### src/rtl/rd_exec_ctrl.sv
// Fetch/execute sequencer driving register-file reads, the ALU and writeback.
// Optional SINGLE_STEP_EN: one instruction per step pulse, then back to IDLE.
module rd_exec_ctrl (
    input  logic       clk,
    input  logic       clr_n,
    input  logic       run,
    input  logic       step,
    input  logic [7:0] instr,
    input  logic [7:0] x_in,
    input  logic [7:0] alu_res,
    output logic [7:0] PC,
    output logic [1:0] RA,
    output logic       rd,
    output logic [1:0] res_dest,
    output logic       enact,
    output logic [7:0] res_out,
    output logic [7:0] alu_a,
    output logic [7:0] alu_b,
    output logic [1:0] alu_m,
    output logic       busy,
    output logic       halted
);

    typedef enum logic [2:0] {
        S_IDLE, S_FETCH, S_RD_A, S_RD_B, S_EXEC, S_WB, S_HALT
    } state_t;

    localparam logic [1:0] C_ALU  = 2'b01;
    localparam logic [1:0] C_MOV  = 2'b10;
    localparam logic [1:0] C_HALT = 2'b11;

    state_t     state_q, state_d, end_st;
    logic [7:0] pc_q, pc_d, ir_q, ir_d;
    logic [7:0] a_q, a_d, b_q, b_d, res_q, res_d;
    logic [1:0] ra_q, ra_d, dest_q, dest_d, m_q, m_d;
    logic       rd_q, rd_d, en_q, en_d;
    logic       busy_q, busy_d, halt_q, halt_d;
    logic       go;

`ifdef SINGLE_STEP_EN
    assign go     = run & step;
    assign end_st = S_IDLE;
`else
    logic step_unused;
    assign step_unused = step;
    assign go     = run;
    assign end_st = run ? S_FETCH : S_IDLE;
`endif

    always_comb begin
        state_d = state_q;
        pc_d    = pc_q;
        ir_d    = ir_q;
        a_d     = a_q;
        b_d     = b_q;
        res_d   = res_q;
        case (state_q)
            S_IDLE: if (go) state_d = S_FETCH;
            S_FETCH: begin
                ir_d = instr;
                pc_d = pc_q + 8'd1;
                case (instr[7:6])
                    C_ALU:   state_d = S_RD_A;
                    C_MOV:   state_d = S_RD_B;
                    C_HALT:  state_d = S_HALT;
                    default: state_d = end_st;
                endcase
            end
            S_RD_A: begin
                a_d     = x_in;
                state_d = S_RD_B;
            end
            S_RD_B: begin
                b_d = x_in;
                if (ir_q[7:6] == C_MOV) begin
                    res_d   = x_in;
                    state_d = S_WB;
                end else begin
                    state_d = S_EXEC;
                end
            end
            S_EXEC: begin
                res_d   = alu_res;
                state_d = S_WB;
            end
            S_WB:    state_d = end_st;
            S_HALT:  state_d = S_HALT;
            default: state_d = S_IDLE;
        endcase
    end

    // Strobes are decoded from the next state so they register alongside it.
    always_comb begin
        ra_d   = 2'd0;
        rd_d   = 1'b0;
        m_d    = 2'd0;
        dest_d = 2'd0;
        en_d   = 1'b0;
        case (state_d)
            S_RD_A: begin
                ra_d = ir_d[3:2];
                rd_d = 1'b1;
            end
            S_RD_B: begin
                ra_d = ir_d[1:0];
                rd_d = 1'b1;
            end
            S_EXEC: m_d = ir_d[5:4];
            S_WB: begin
                dest_d = ir_d[3:2];
                en_d   = 1'b1;
            end
            default: ;
        endcase
        busy_d = (state_d != S_IDLE) && (state_d != S_HALT);
        halt_d = (state_d == S_HALT);
    end

    always_ff @(posedge clk or negedge clr_n) begin
        if (!clr_n) begin
            state_q <= S_IDLE;
            pc_q    <= 8'h00;
            ir_q    <= 8'h00;
            a_q     <= 8'h00;
            b_q     <= 8'h00;
            res_q   <= 8'h00;
            ra_q    <= 2'd0;
            rd_q    <= 1'b0;
            m_q     <= 2'd0;
            dest_q  <= 2'd0;
            en_q    <= 1'b0;
            busy_q  <= 1'b0;
            halt_q  <= 1'b0;
        end else begin
            state_q <= state_d;
            pc_q    <= pc_d;
            ir_q    <= ir_d;
            a_q     <= a_d;
            b_q     <= b_d;
            res_q   <= res_d;
            ra_q    <= ra_d;
            rd_q    <= rd_d;
            m_q     <= m_d;
            dest_q  <= dest_d;
            en_q    <= en_d;
            busy_q  <= busy_d;
            halt_q  <= halt_d;
        end
    end

    assign PC       = pc_q;
    assign RA       = ra_q;
    assign rd       = rd_q;
    assign res_dest = dest_q;
    assign enact    = en_q;
    assign res_out  = res_q;
    assign alu_a    = a_q;
    assign alu_b    = b_q;
    assign alu_m    = m_q;
    assign busy     = busy_q;
    assign halted   = halt_q;

endmodule

### config.mk
export PLATFORM = ihp-sg13g2
export DESIGN_NAME = rd_exec_ctrl
export DESIGN_NICKNAME = d
export VERILOG_FILES = /design/src/rtl/rd_exec_ctrl.sv
export SDC_FILE = /design/constraint.sdc
export NUM_CORES = 1
export LEC_CHECK = 0
export ABC_AREA = 0
export BUFFER_PORTS_ARGS = -buffer_cell sg13g2_buf_1
export CORE_MARGIN = 22
export CORE_UTILIZATION = 40
export DETAILED_ROUTE_END_ITERATION = 8
export PLACE_DENSITY_LB_ADDON = 0.1
export SLEW_MARGIN = 20
export SYNTH_ARGS = -nofsm -noshare
export SYNTH_HDL_FRONTEND = slang
export SYNTH_SLANG_ARGS = --single-unit
### constraint.sdc
create_clock -name clk -period 1.62 [get_ports clk]
set_clock_uncertainty 0.2 [all_clocks]
set_input_delay 0.081 -clock clk [delete_from_list [all_inputs] [get_ports clk]]
set_output_delay 0.081 -clock clk [all_outputs]
set_load 0.02 [all_outputs]
# Word level (Yosys, flattened, before mapping)
# Cells that the tools add are included.
[classes]
n_addsub = 1
n_reduce_logical = 6
eq_ne = 17
muxes = 13
[ops]
columns = ["op", "count"]
rows = [
  ["3-bit one-hot mux with 7 select lines", 1],
  ["3-bit equality test (second input constant)", 6],
  ["8-bit one-hot mux with 2 select lines", 1],
  ["3-bit by 2-bit equality test with 1-bit output (second input constant)", 4],
  ["3-bit one-hot mux with 3 select lines", 1],
  ["8-bit by 1-bit adder with 8-bit output (second input constant)", 1],
  ["8-bit two-way mux", 1],
  ["2-bit equality test (second input constant)", 3],
  ["6-bit two-way mux", 1],
  ["1-bit two-way mux", 4],
  ["2-bit two-way mux", 2],
  ["2-bit one-hot mux with 2 select lines", 1],
  ["3-bit by 1-bit equality test with 1-bit output (second input constant)", 1],
  ["3-bit zero test", 1],
  ["3-bit two-way mux", 1],
  ["3-bit != test (second input constant)", 1],
  ["3-bit nonzero test", 1],
  ["2-bit by 1-bit equality test with 1-bit output (second input constant)", 1],
  ["2-bit != test (second input constant)", 1],
  ["2-bit AND reduction", 1],
  ["2-bit nonzero test", 1],
  ["2-bit OR reduction", 1],
  ["1-bit logical AND", 1],
]
[word_totals]
ff_bits = 53
output_inout_bits = 42
elab_cells = 51

# Longest topological paths before layout
# Gate-level depths: netlist (run 1).
[logic_depth]
ltp_word = 6
depth_mapped = 6

# Worst setup path after synthesis (run 1)
# OpenSTA, ideal clock, no wires.
[synth_path]
path_kind = "register to register"
from = "reg state_q[0]"
to = "reg pc_q[7] (netlist: PC[7])"
t_arrival_ns = 0.853
stages_incl_launch_ff = 6
synth_period_minus_slack_ns = 1.177
path_buffers = 0
slack_ns = 0.443
path_cell_list = "dfrbpq_1 nor2b_2 nand4_1 nor2_2 nand3_1 xnor2_1"
[synth_via]
elab_chain_cells = 1
[synth_lines]
columns = ["item", "line_no", "source"]
rows = [
  ["start, declared", "32", "state_t state_q, state_d, end_st;"],
  ["start signal, assigned", "135", "state_q <= state_d;"],
  ["3-bit by 1-bit equality test with 1-bit output", "57", "case (state_q)"],
  ["end signal, assigned", "136", "pc_q <= pc_d;"],
  ["end, declared", "33", "logic [7:0] pc_q, pc_d, ir_q, ir_d;"],
]
# No other way between the ends.
# A chain may end at the register's enable or synchronous reset.

# Worst setup path after layout (run 1)
[layout_path]
from = "reg state_q[0]"
to = "reg res_q[0] (netlist: res_out[0])"
[layout_via]
elab_chain_cells = 3
word_cells_on_any_way = 6
cone_classes = "eq/ne: 3; mux: 1; reduce/logical: 2"
[layout_lines]
columns = ["item", "line_no", "source"]
rows = [
  ["3-bit by 2-bit equality test with 1-bit output / 3-bit equality test (equally long branches)", "57", ""],
  ["2-bit != test (no line) / 2-bit nonzero test (equally long branches)", "--", ""],
  ["2-bit AND reduction (no line)", "--", ""],
  ["end signal, assigned", "140", "res_q <= res_d;"],
  ["end, declared", "34", "logic [7:0] a_q, a_d, b_q, b_d, res_q, res_d;"],
]
# Parallel ways exist; a longest one is shown, timed or not.

==> flow_metrics.tcl, run 1 <==
set metrics [dict create \
    status "finished clean" \
    grt_use_metal2_pct 13.7 \
    max_cap_viol_count 0 \
    clk_path_buf_depth 2 \
    maxSlewViolCount 0 \
    path_clk_slew_ns 0.05 \
    track_usage_pct 5.44 \
    rsz0062_at_grt "no" \
    internal_power_mw 3.51 \
    synth_cell_types 29 \
    p_comb_share_pct 32.6 \
    clock.fmax_mhz 661 \
    grt_pass1_vias 1815 \
    die_y_um 145 \
    syn_nets 208 \
    taps 0 \
    synth-seq-cells 53 \
    p_seq_share_pct 57.4 \
    cts_made_buffers 9 \
    cp_max_fo 8 \
    fp.dieW_um 145 \
    setup_ws_ns 0.106 \
    drc 0 \
    layout-drive-gt1-share_pct 8.39 \
    hold_viol_final 0 \
    critPathKind "register to register" \
    p_clk_share_pct 10.0 \
    max_slew_margin_pct 88.8 \
    drtAntennaViolNets 0 \
    io_pins 70 \
    p_total_mw 4.83 \
    finalSetupTns_ns 0 \
    max-vdd-ir-drop_v 0.00806 \
    grt_pass1_wl_um 12500 \
    fin_crit_sh_pct 93.5 \
    finalCriticalPeriod_ns 1.51 \
    clk_latency_ns 0.23 \
    hp-class "register to register" \
    root_buffer "buf_4" \
    metal3_usage_pct 8.66 \
    arrival_ns 1.41 \
    cts_tree "done" \
    required_ns 1.52 \
    gr-max-usage-layer "Metal2" \
    end_kind "register" \
    core-area_um2 9860 \
    h-tree-depth 3 \
    area_growth_syn_to_layout_pct 28.5 \
    overflow 0 \
    syn_area_per_cell_um2 22.6 \
    drv_fanout 0 \
    dp.cells 256 \
    finalSetupViolations 0 \
    place_worst_setup_slack_ns 0.237 \
    grt_max_degree 9 \
    die_area_um2 21000 \
    routed_wl_um 8020 \
    antennaDiodeCount 0 \
    power_density_nw_per_um2 925 \
    swShare_pct 27.3 \
    syn_area_um2 4060 \
    final_cell_mix "buf_1 (77), dfrbpq_1 (52), dlygate4sd3_1 (30), mux2_1 (23), nor2b_1 (14)" \
    clock-sinks 53 \
    ys_seq_area_share_pct 63.9 \
    final_common_cell "buf_1" \
    yosysWarnings 1 \
    worstMarginPinSlew_ns 0.281 \
    metal4_usage_pct 0 \
    cp-start-kind "register" \
    avgViaCountPerCell 5.38 \
    leakage_nw 322 \
    start_util_pct 41.2 \
    stdcell_count 298 \
    vias 1602 \
    worst_hold_slack_ns 0.0807 \
    avgRoutedWirePerCell_um 26.9 \
    netlist_instances 180 \
    portBuffers 68 \
    rows 26 \
    finalNetCount 325 \
    gp_congestion 0.555 \
    p_sw_mw 1.32 \
    firstDrtPassIters 4 \
    hpwlAfterDp_um 6090 \
    drt_iter0_markers 61 \
    antenna_found_initial 0 \
]
registers in the layout, summed over array words and instances (netlist names):
name / flops
PC: 8
RA: 2
alu_a: 8
alu_b: 8
alu_m: 2
busy: 1
enact: 1
halted: 1
ir_q: 8
rd: 1
res_dest: 2
res_out: 8
state_q: 3
cell usage after synthesis, drive strengths merged:
library cell	count	area (um2)
mux2	24	437
and4	2	29.0
buf	6	83.5
o21ai	9	81.6
nand2	13	98.0
nand4	1	10.9
nand2b	3	32.7
nor3	2	18.1
inv	5	27.2
xnor2	6	87.1
a221oi	2	29.0
nor2b	17	165
nor2	7	61.7
xor2	3	43.5
a21oi	12	114
nand3b	1	12.7
and2	5	45.4
a22oi	4	43.4
dfrbpq	53	2600
nand3	5	45.4
area by class of cell:
| cell class | count | area, um2 |
|---|---|---|
| fill | 557 | 4640 |
| inverter | 5 | 27.2 |
| sequential | 53 | 2600 |
| timing repair buffer | 112 | 1090 |
| clock inverter | 3 | 16.3 |
| clock buffer | 9 | 131 |
| multi-input combinational | 116 | 1360 |
final timing paths:
| path | from | end | slack (ns) | cells past startpoint |
|---|---|---|---|---|
| min reg2reg | PC[7]$_DFFE_PN0P_ | PC[7]$_DFFE_PN0P_ | 0.08 | 1 |
| min | PC[7]$_DFFE_PN0P_ | PC[7]$_DFFE_PN0P_ | 0.08 | 1 |
| max | state_q[0]$_DFF_PN0_ | res_out[0]$_DFFE_PN0P_ | 0.11 | 6 |
| min in group asynchronous | clr_n | alu_b[4]$_DFFE_PN0P_ | 0.32 | 2 |
| max in group asynchronous | clr_n | res_out[7]$_DFFE_PN0P_ | 0.52 | 4 |
| max reg2reg | state_q[0]$_DFF_PN0_ | res_out[0]$_DFFE_PN0P_ | 0.11 | 6 |
power groups by stage:
stage | logic [mW] | registers, mW | clock network (mW)
global route | 1.73 | 2.81 | 0.549
CTS | 1.60 | 2.78 | 0.503
finish | 1.57 | 2.77 | 0.481
global placement | 1.52 | 2.79 | 0
detailed placement | 1.52 | 2.80 | 0
floorplan | 0.849 | 3.02 | 0
metal layers:
metal | routed length (um) | part of all wire [%] | vias up
Metal2 | 4450 | 55 | 706
Metal5 | 0 | 0 | -
Metal1 | - | - | 894
Metal4 | 26 | 0.32 | 0
Metal3 | 3550 | 44 | 2
critical path: stages (launching register included):
cell and delay (ns):
dfrbpq_1 0.22, nand2b_1 0.14, nor2_2 0.13, buf_2 0.15, a21oi_1 0.08, dlygate4sd3_1 0.39
o21ai_1 0.08
repair_timing:
item	CTS	global route
setup buffers	0	0
gates resized for setup	0	2
endpoints found under the hold margin	40	0
hold buffers	30	0
setup endpoints to repair	0	3
per-stage QoR:
stage / cell area [um2] / util, %
floorplan: 4060 / -
global placement: 4580 / 46.5
detailed placement: 4580 / 46.5
CTS: 5220 / 52.9
global route: 5220 / 53.0
finish: 5220 / 53.0
cell families (layout without fill, tap and decap cells):
group / count (synthesis) / after routing / synth area share [%]
compound gates: 27 / 27 / 6.61
xor+xnor: 9 / 9 / 3.22
buf+inv: 11 / 129 / 2.72
flops: 53 / 53 / 63.9
mux: 24 / 24 / 10.8
simple gates: 56 / 56 / 12.8
No activity file was read; power rests on OpenSTA's default activity.
==> inputs of run 2 (changes only) <==
--- a/config.mk
+++ b/config.mk
@@ -11,6 +11,7 @@
 export CORE_UTILIZATION = 40
 export DETAILED_ROUTE_END_ITERATION = 8
 export PLACE_DENSITY_LB_ADDON = 0.1
+export REMOVE_ABC_BUFFERS = 1
 export SLEW_MARGIN = 20
 export SYNTH_ARGS = -nofsm -noshare
 export SYNTH_HDL_FRONTEND = slang
==> run 2 against run 1 <==
Net effect: die area unchanged; fmax increased by 2.2%; critical path depth unchanged; via count rose by 1.6%; combinational power about the same; sequential share of layout area shrank 0.31 points; first-iteration DRC count is 31% lower; core utilization up 0.29 points; flip-flop and latch count unchanged.
==> flow_metrics.tcl, run 2 (same netlist as run 1, synthesis figures left out) <==
set metrics [dict create \
    slowest_stage "dlygate4sd3_1" \
    drt_iter0_markers 42 \
    finalSetupTns_ns 0 \
    antenna_found_initial 0 \
    hp-class "register to register" \
    max_slew_margin_pct 87.8 \
    worstMarginPinSlew_ns 0.305 \
    grt_pass1_wl_um 11800 \
    die_area_um2 21000 \
    fp.dieW_um 145 \
    rsz0062_at_grt "no" \
    max-vdd-ir-drop_v 0.00577 \
    p_comb_share_pct 32.7 \
    swShare_pct 27.4 \
    final_common_cell "buf_1" \
    die_y_um 145 \
    routed_wl_um 7790 \
    max_stage_delay_ns 0.39 \
    grt_pass1_vias 1713 \
    h-tree-depth 3 \
    path_clk_slew_ns 0.05 \
    layout-drive-gt1-share_pct 8.28 \
    gp_congestion 0.551 \
    root_buffer "buf_4" \
    nFillCells 539 \
    finalSetupViolations 0 \
    arrival_ns 1.38 \
    clock-sinks 53 \
    portBuffers 68 \
    taps 0 \
    avgViaCountPerCell 5.39 \
    vias 1627 \
    crit_family "buffers and inverters" \
    maxSlewViolCount 0 \
    grt_max_degree 9 \
    p_sw_mw 1.32 \
    finalNetCount 329 \
    drv_fanout 0 \
    fin_crit_sh_pct 91.5 \
    place_area_um2 4600 \
    start_util_pct 41.2 \
    io_pins 70 \
    drtAntennaViolNets 0 \
    leakage_nw 321 \
    status "finished clean" \
    cts_tree "done" \
    core-area_um2 9860 \
    overflow 0 \
    area_growth_syn_to_layout_pct 29.3 \
    avgRoutedWirePerCell_um 25.8 \
    rows 26 \
    required_ns 1.52 \
    end_kind "register" \
    hpwlAfterDp_um 5890 \
    final_cell_mix "buf_1 (80), dfrbpq_1 (53), dlygate4sd3_1 (30), mux2_1 (23), nor2b_1 (14)" \
    postLayoutCellArea_um2 5250 \
    p_seq_share_pct 57.1 \
    clk_path_buf_depth 2 \
    max_cap_viol_count 0 \
    r2r_slack_ns 0.14 \
    hold_viol_final 0 \
    cts_made_buffers 9 \
    cp_max_fo 7 \
    worst_hold_slack_ns 0.0852 \
    internal_power_mw 3.51 \
    worst-path-buf-inv 2 \
    p_clk_share_pct 10.1 \
    clk_latency_ns 0.23 \
    power_density_nw_per_um2 922 \
    worstPathCellList "nand2b_1 > nor2_2 > buf_1 > a21oi_1 > dlygate4sd3_1 > o21ai_1" \
    track_usage_pct 5.16 \
    cp-start-kind "register" \
    firstDrtPassIters 3 \
    finalCriticalPeriod_ns 1.48 \
    antennaDiodeCount 0 \
    clock.fmax_mhz 675 \
    drc 0 \
    critPathKind "register to register" \
]
==> run 2: cell types whose count changed in the layout (fill, tap and decap cells not counted) <==
cell,previous run,this run
buf_1,77,80
buf_2,5,6
dfrbpq_1,52,53
dfrbpq_2,1,0
==> run 2: layout make-up <==
type / instances / area [um2] / area share (%)
sequential: 53 / 2600 / 49.4
multi-input combinational: 116 / 1360 / 25.8
timing repair buffer: 116 / 1120 / 21.4
clock buffer: 9 / 131 / 2.49
inverter: 5 / 27.2 / 0.518
clock inverter: 3 / 16.3 / 0.311
==> run 2: timing repair <==
item | 4_1_cts | 5_1_grt
setup buffers | 0 | 2
endpoints found under the setup margin | 0 | 3
hold buffers | 30 | 0
endpoints found under the hold margin | 43 | 0
resized for setup | 0 | 1
==> run 2: metrics by stage <==
| stage | power, mW | util, % | worst slack, ns | std cells |
|---|---|---|---|---|
| floorplan | 3.80 | - | 0.183 | 174 |
| global placement | 4.32 | 46.6 | 0.252 | 258 |
| detailed placement | 4.33 | 46.6 | 0.247 | 258 |
| CTS | 4.90 | 53.1 | 0.0388 | 300 |
| global route | 5.09 | 53.3 | 0.0460 | 302 |
| finish | 4.84 | 53.3 | 0.138 | 302 |
==> run 2: power groups by stage <==
stage	clock network [mW]	logic [mW]	registers, mW
after detailed placement	0	1.54	2.80
final	0.489	1.58	2.76
after global routing	0.554	1.74	2.80
after global placement	0	1.53	2.79
after CTS	0.510	1.62	2.77
after floorplan	0	0.767	3.03
==> run 2: path summary, 6_finish.rpt <==
path                                      start                endpoint  cells after the start
min in group asynchronous                 clr_n         RA[0]$_DFF_PN0_                      2
max reg2reg                state_q[2]$_DFF_PN0_  res_out[4]$_DFFE_PN0P_                      6
min                           PC[7]$_DFFE_PN0P_       PC[7]$_DFFE_PN0P_                      1
max                        state_q[2]$_DFF_PN0_  res_out[4]$_DFFE_PN0P_                      6
min reg2reg                   PC[7]$_DFFE_PN0P_       PC[7]$_DFFE_PN0P_                      1
max in group asynchronous                 clr_n  res_out[1]$_DFFE_PN0P_                      4
==> run 2: metal layers <==
metal / up-vias / track usage [%] / routed length [um]
Metal5: - / 0 / 0
Metal3: 4 / 7.89 / 3460
Metal1: 901 / - / -
Metal4: 0 / 0 / 12
Metal2: 722 / 13.4 / 4320
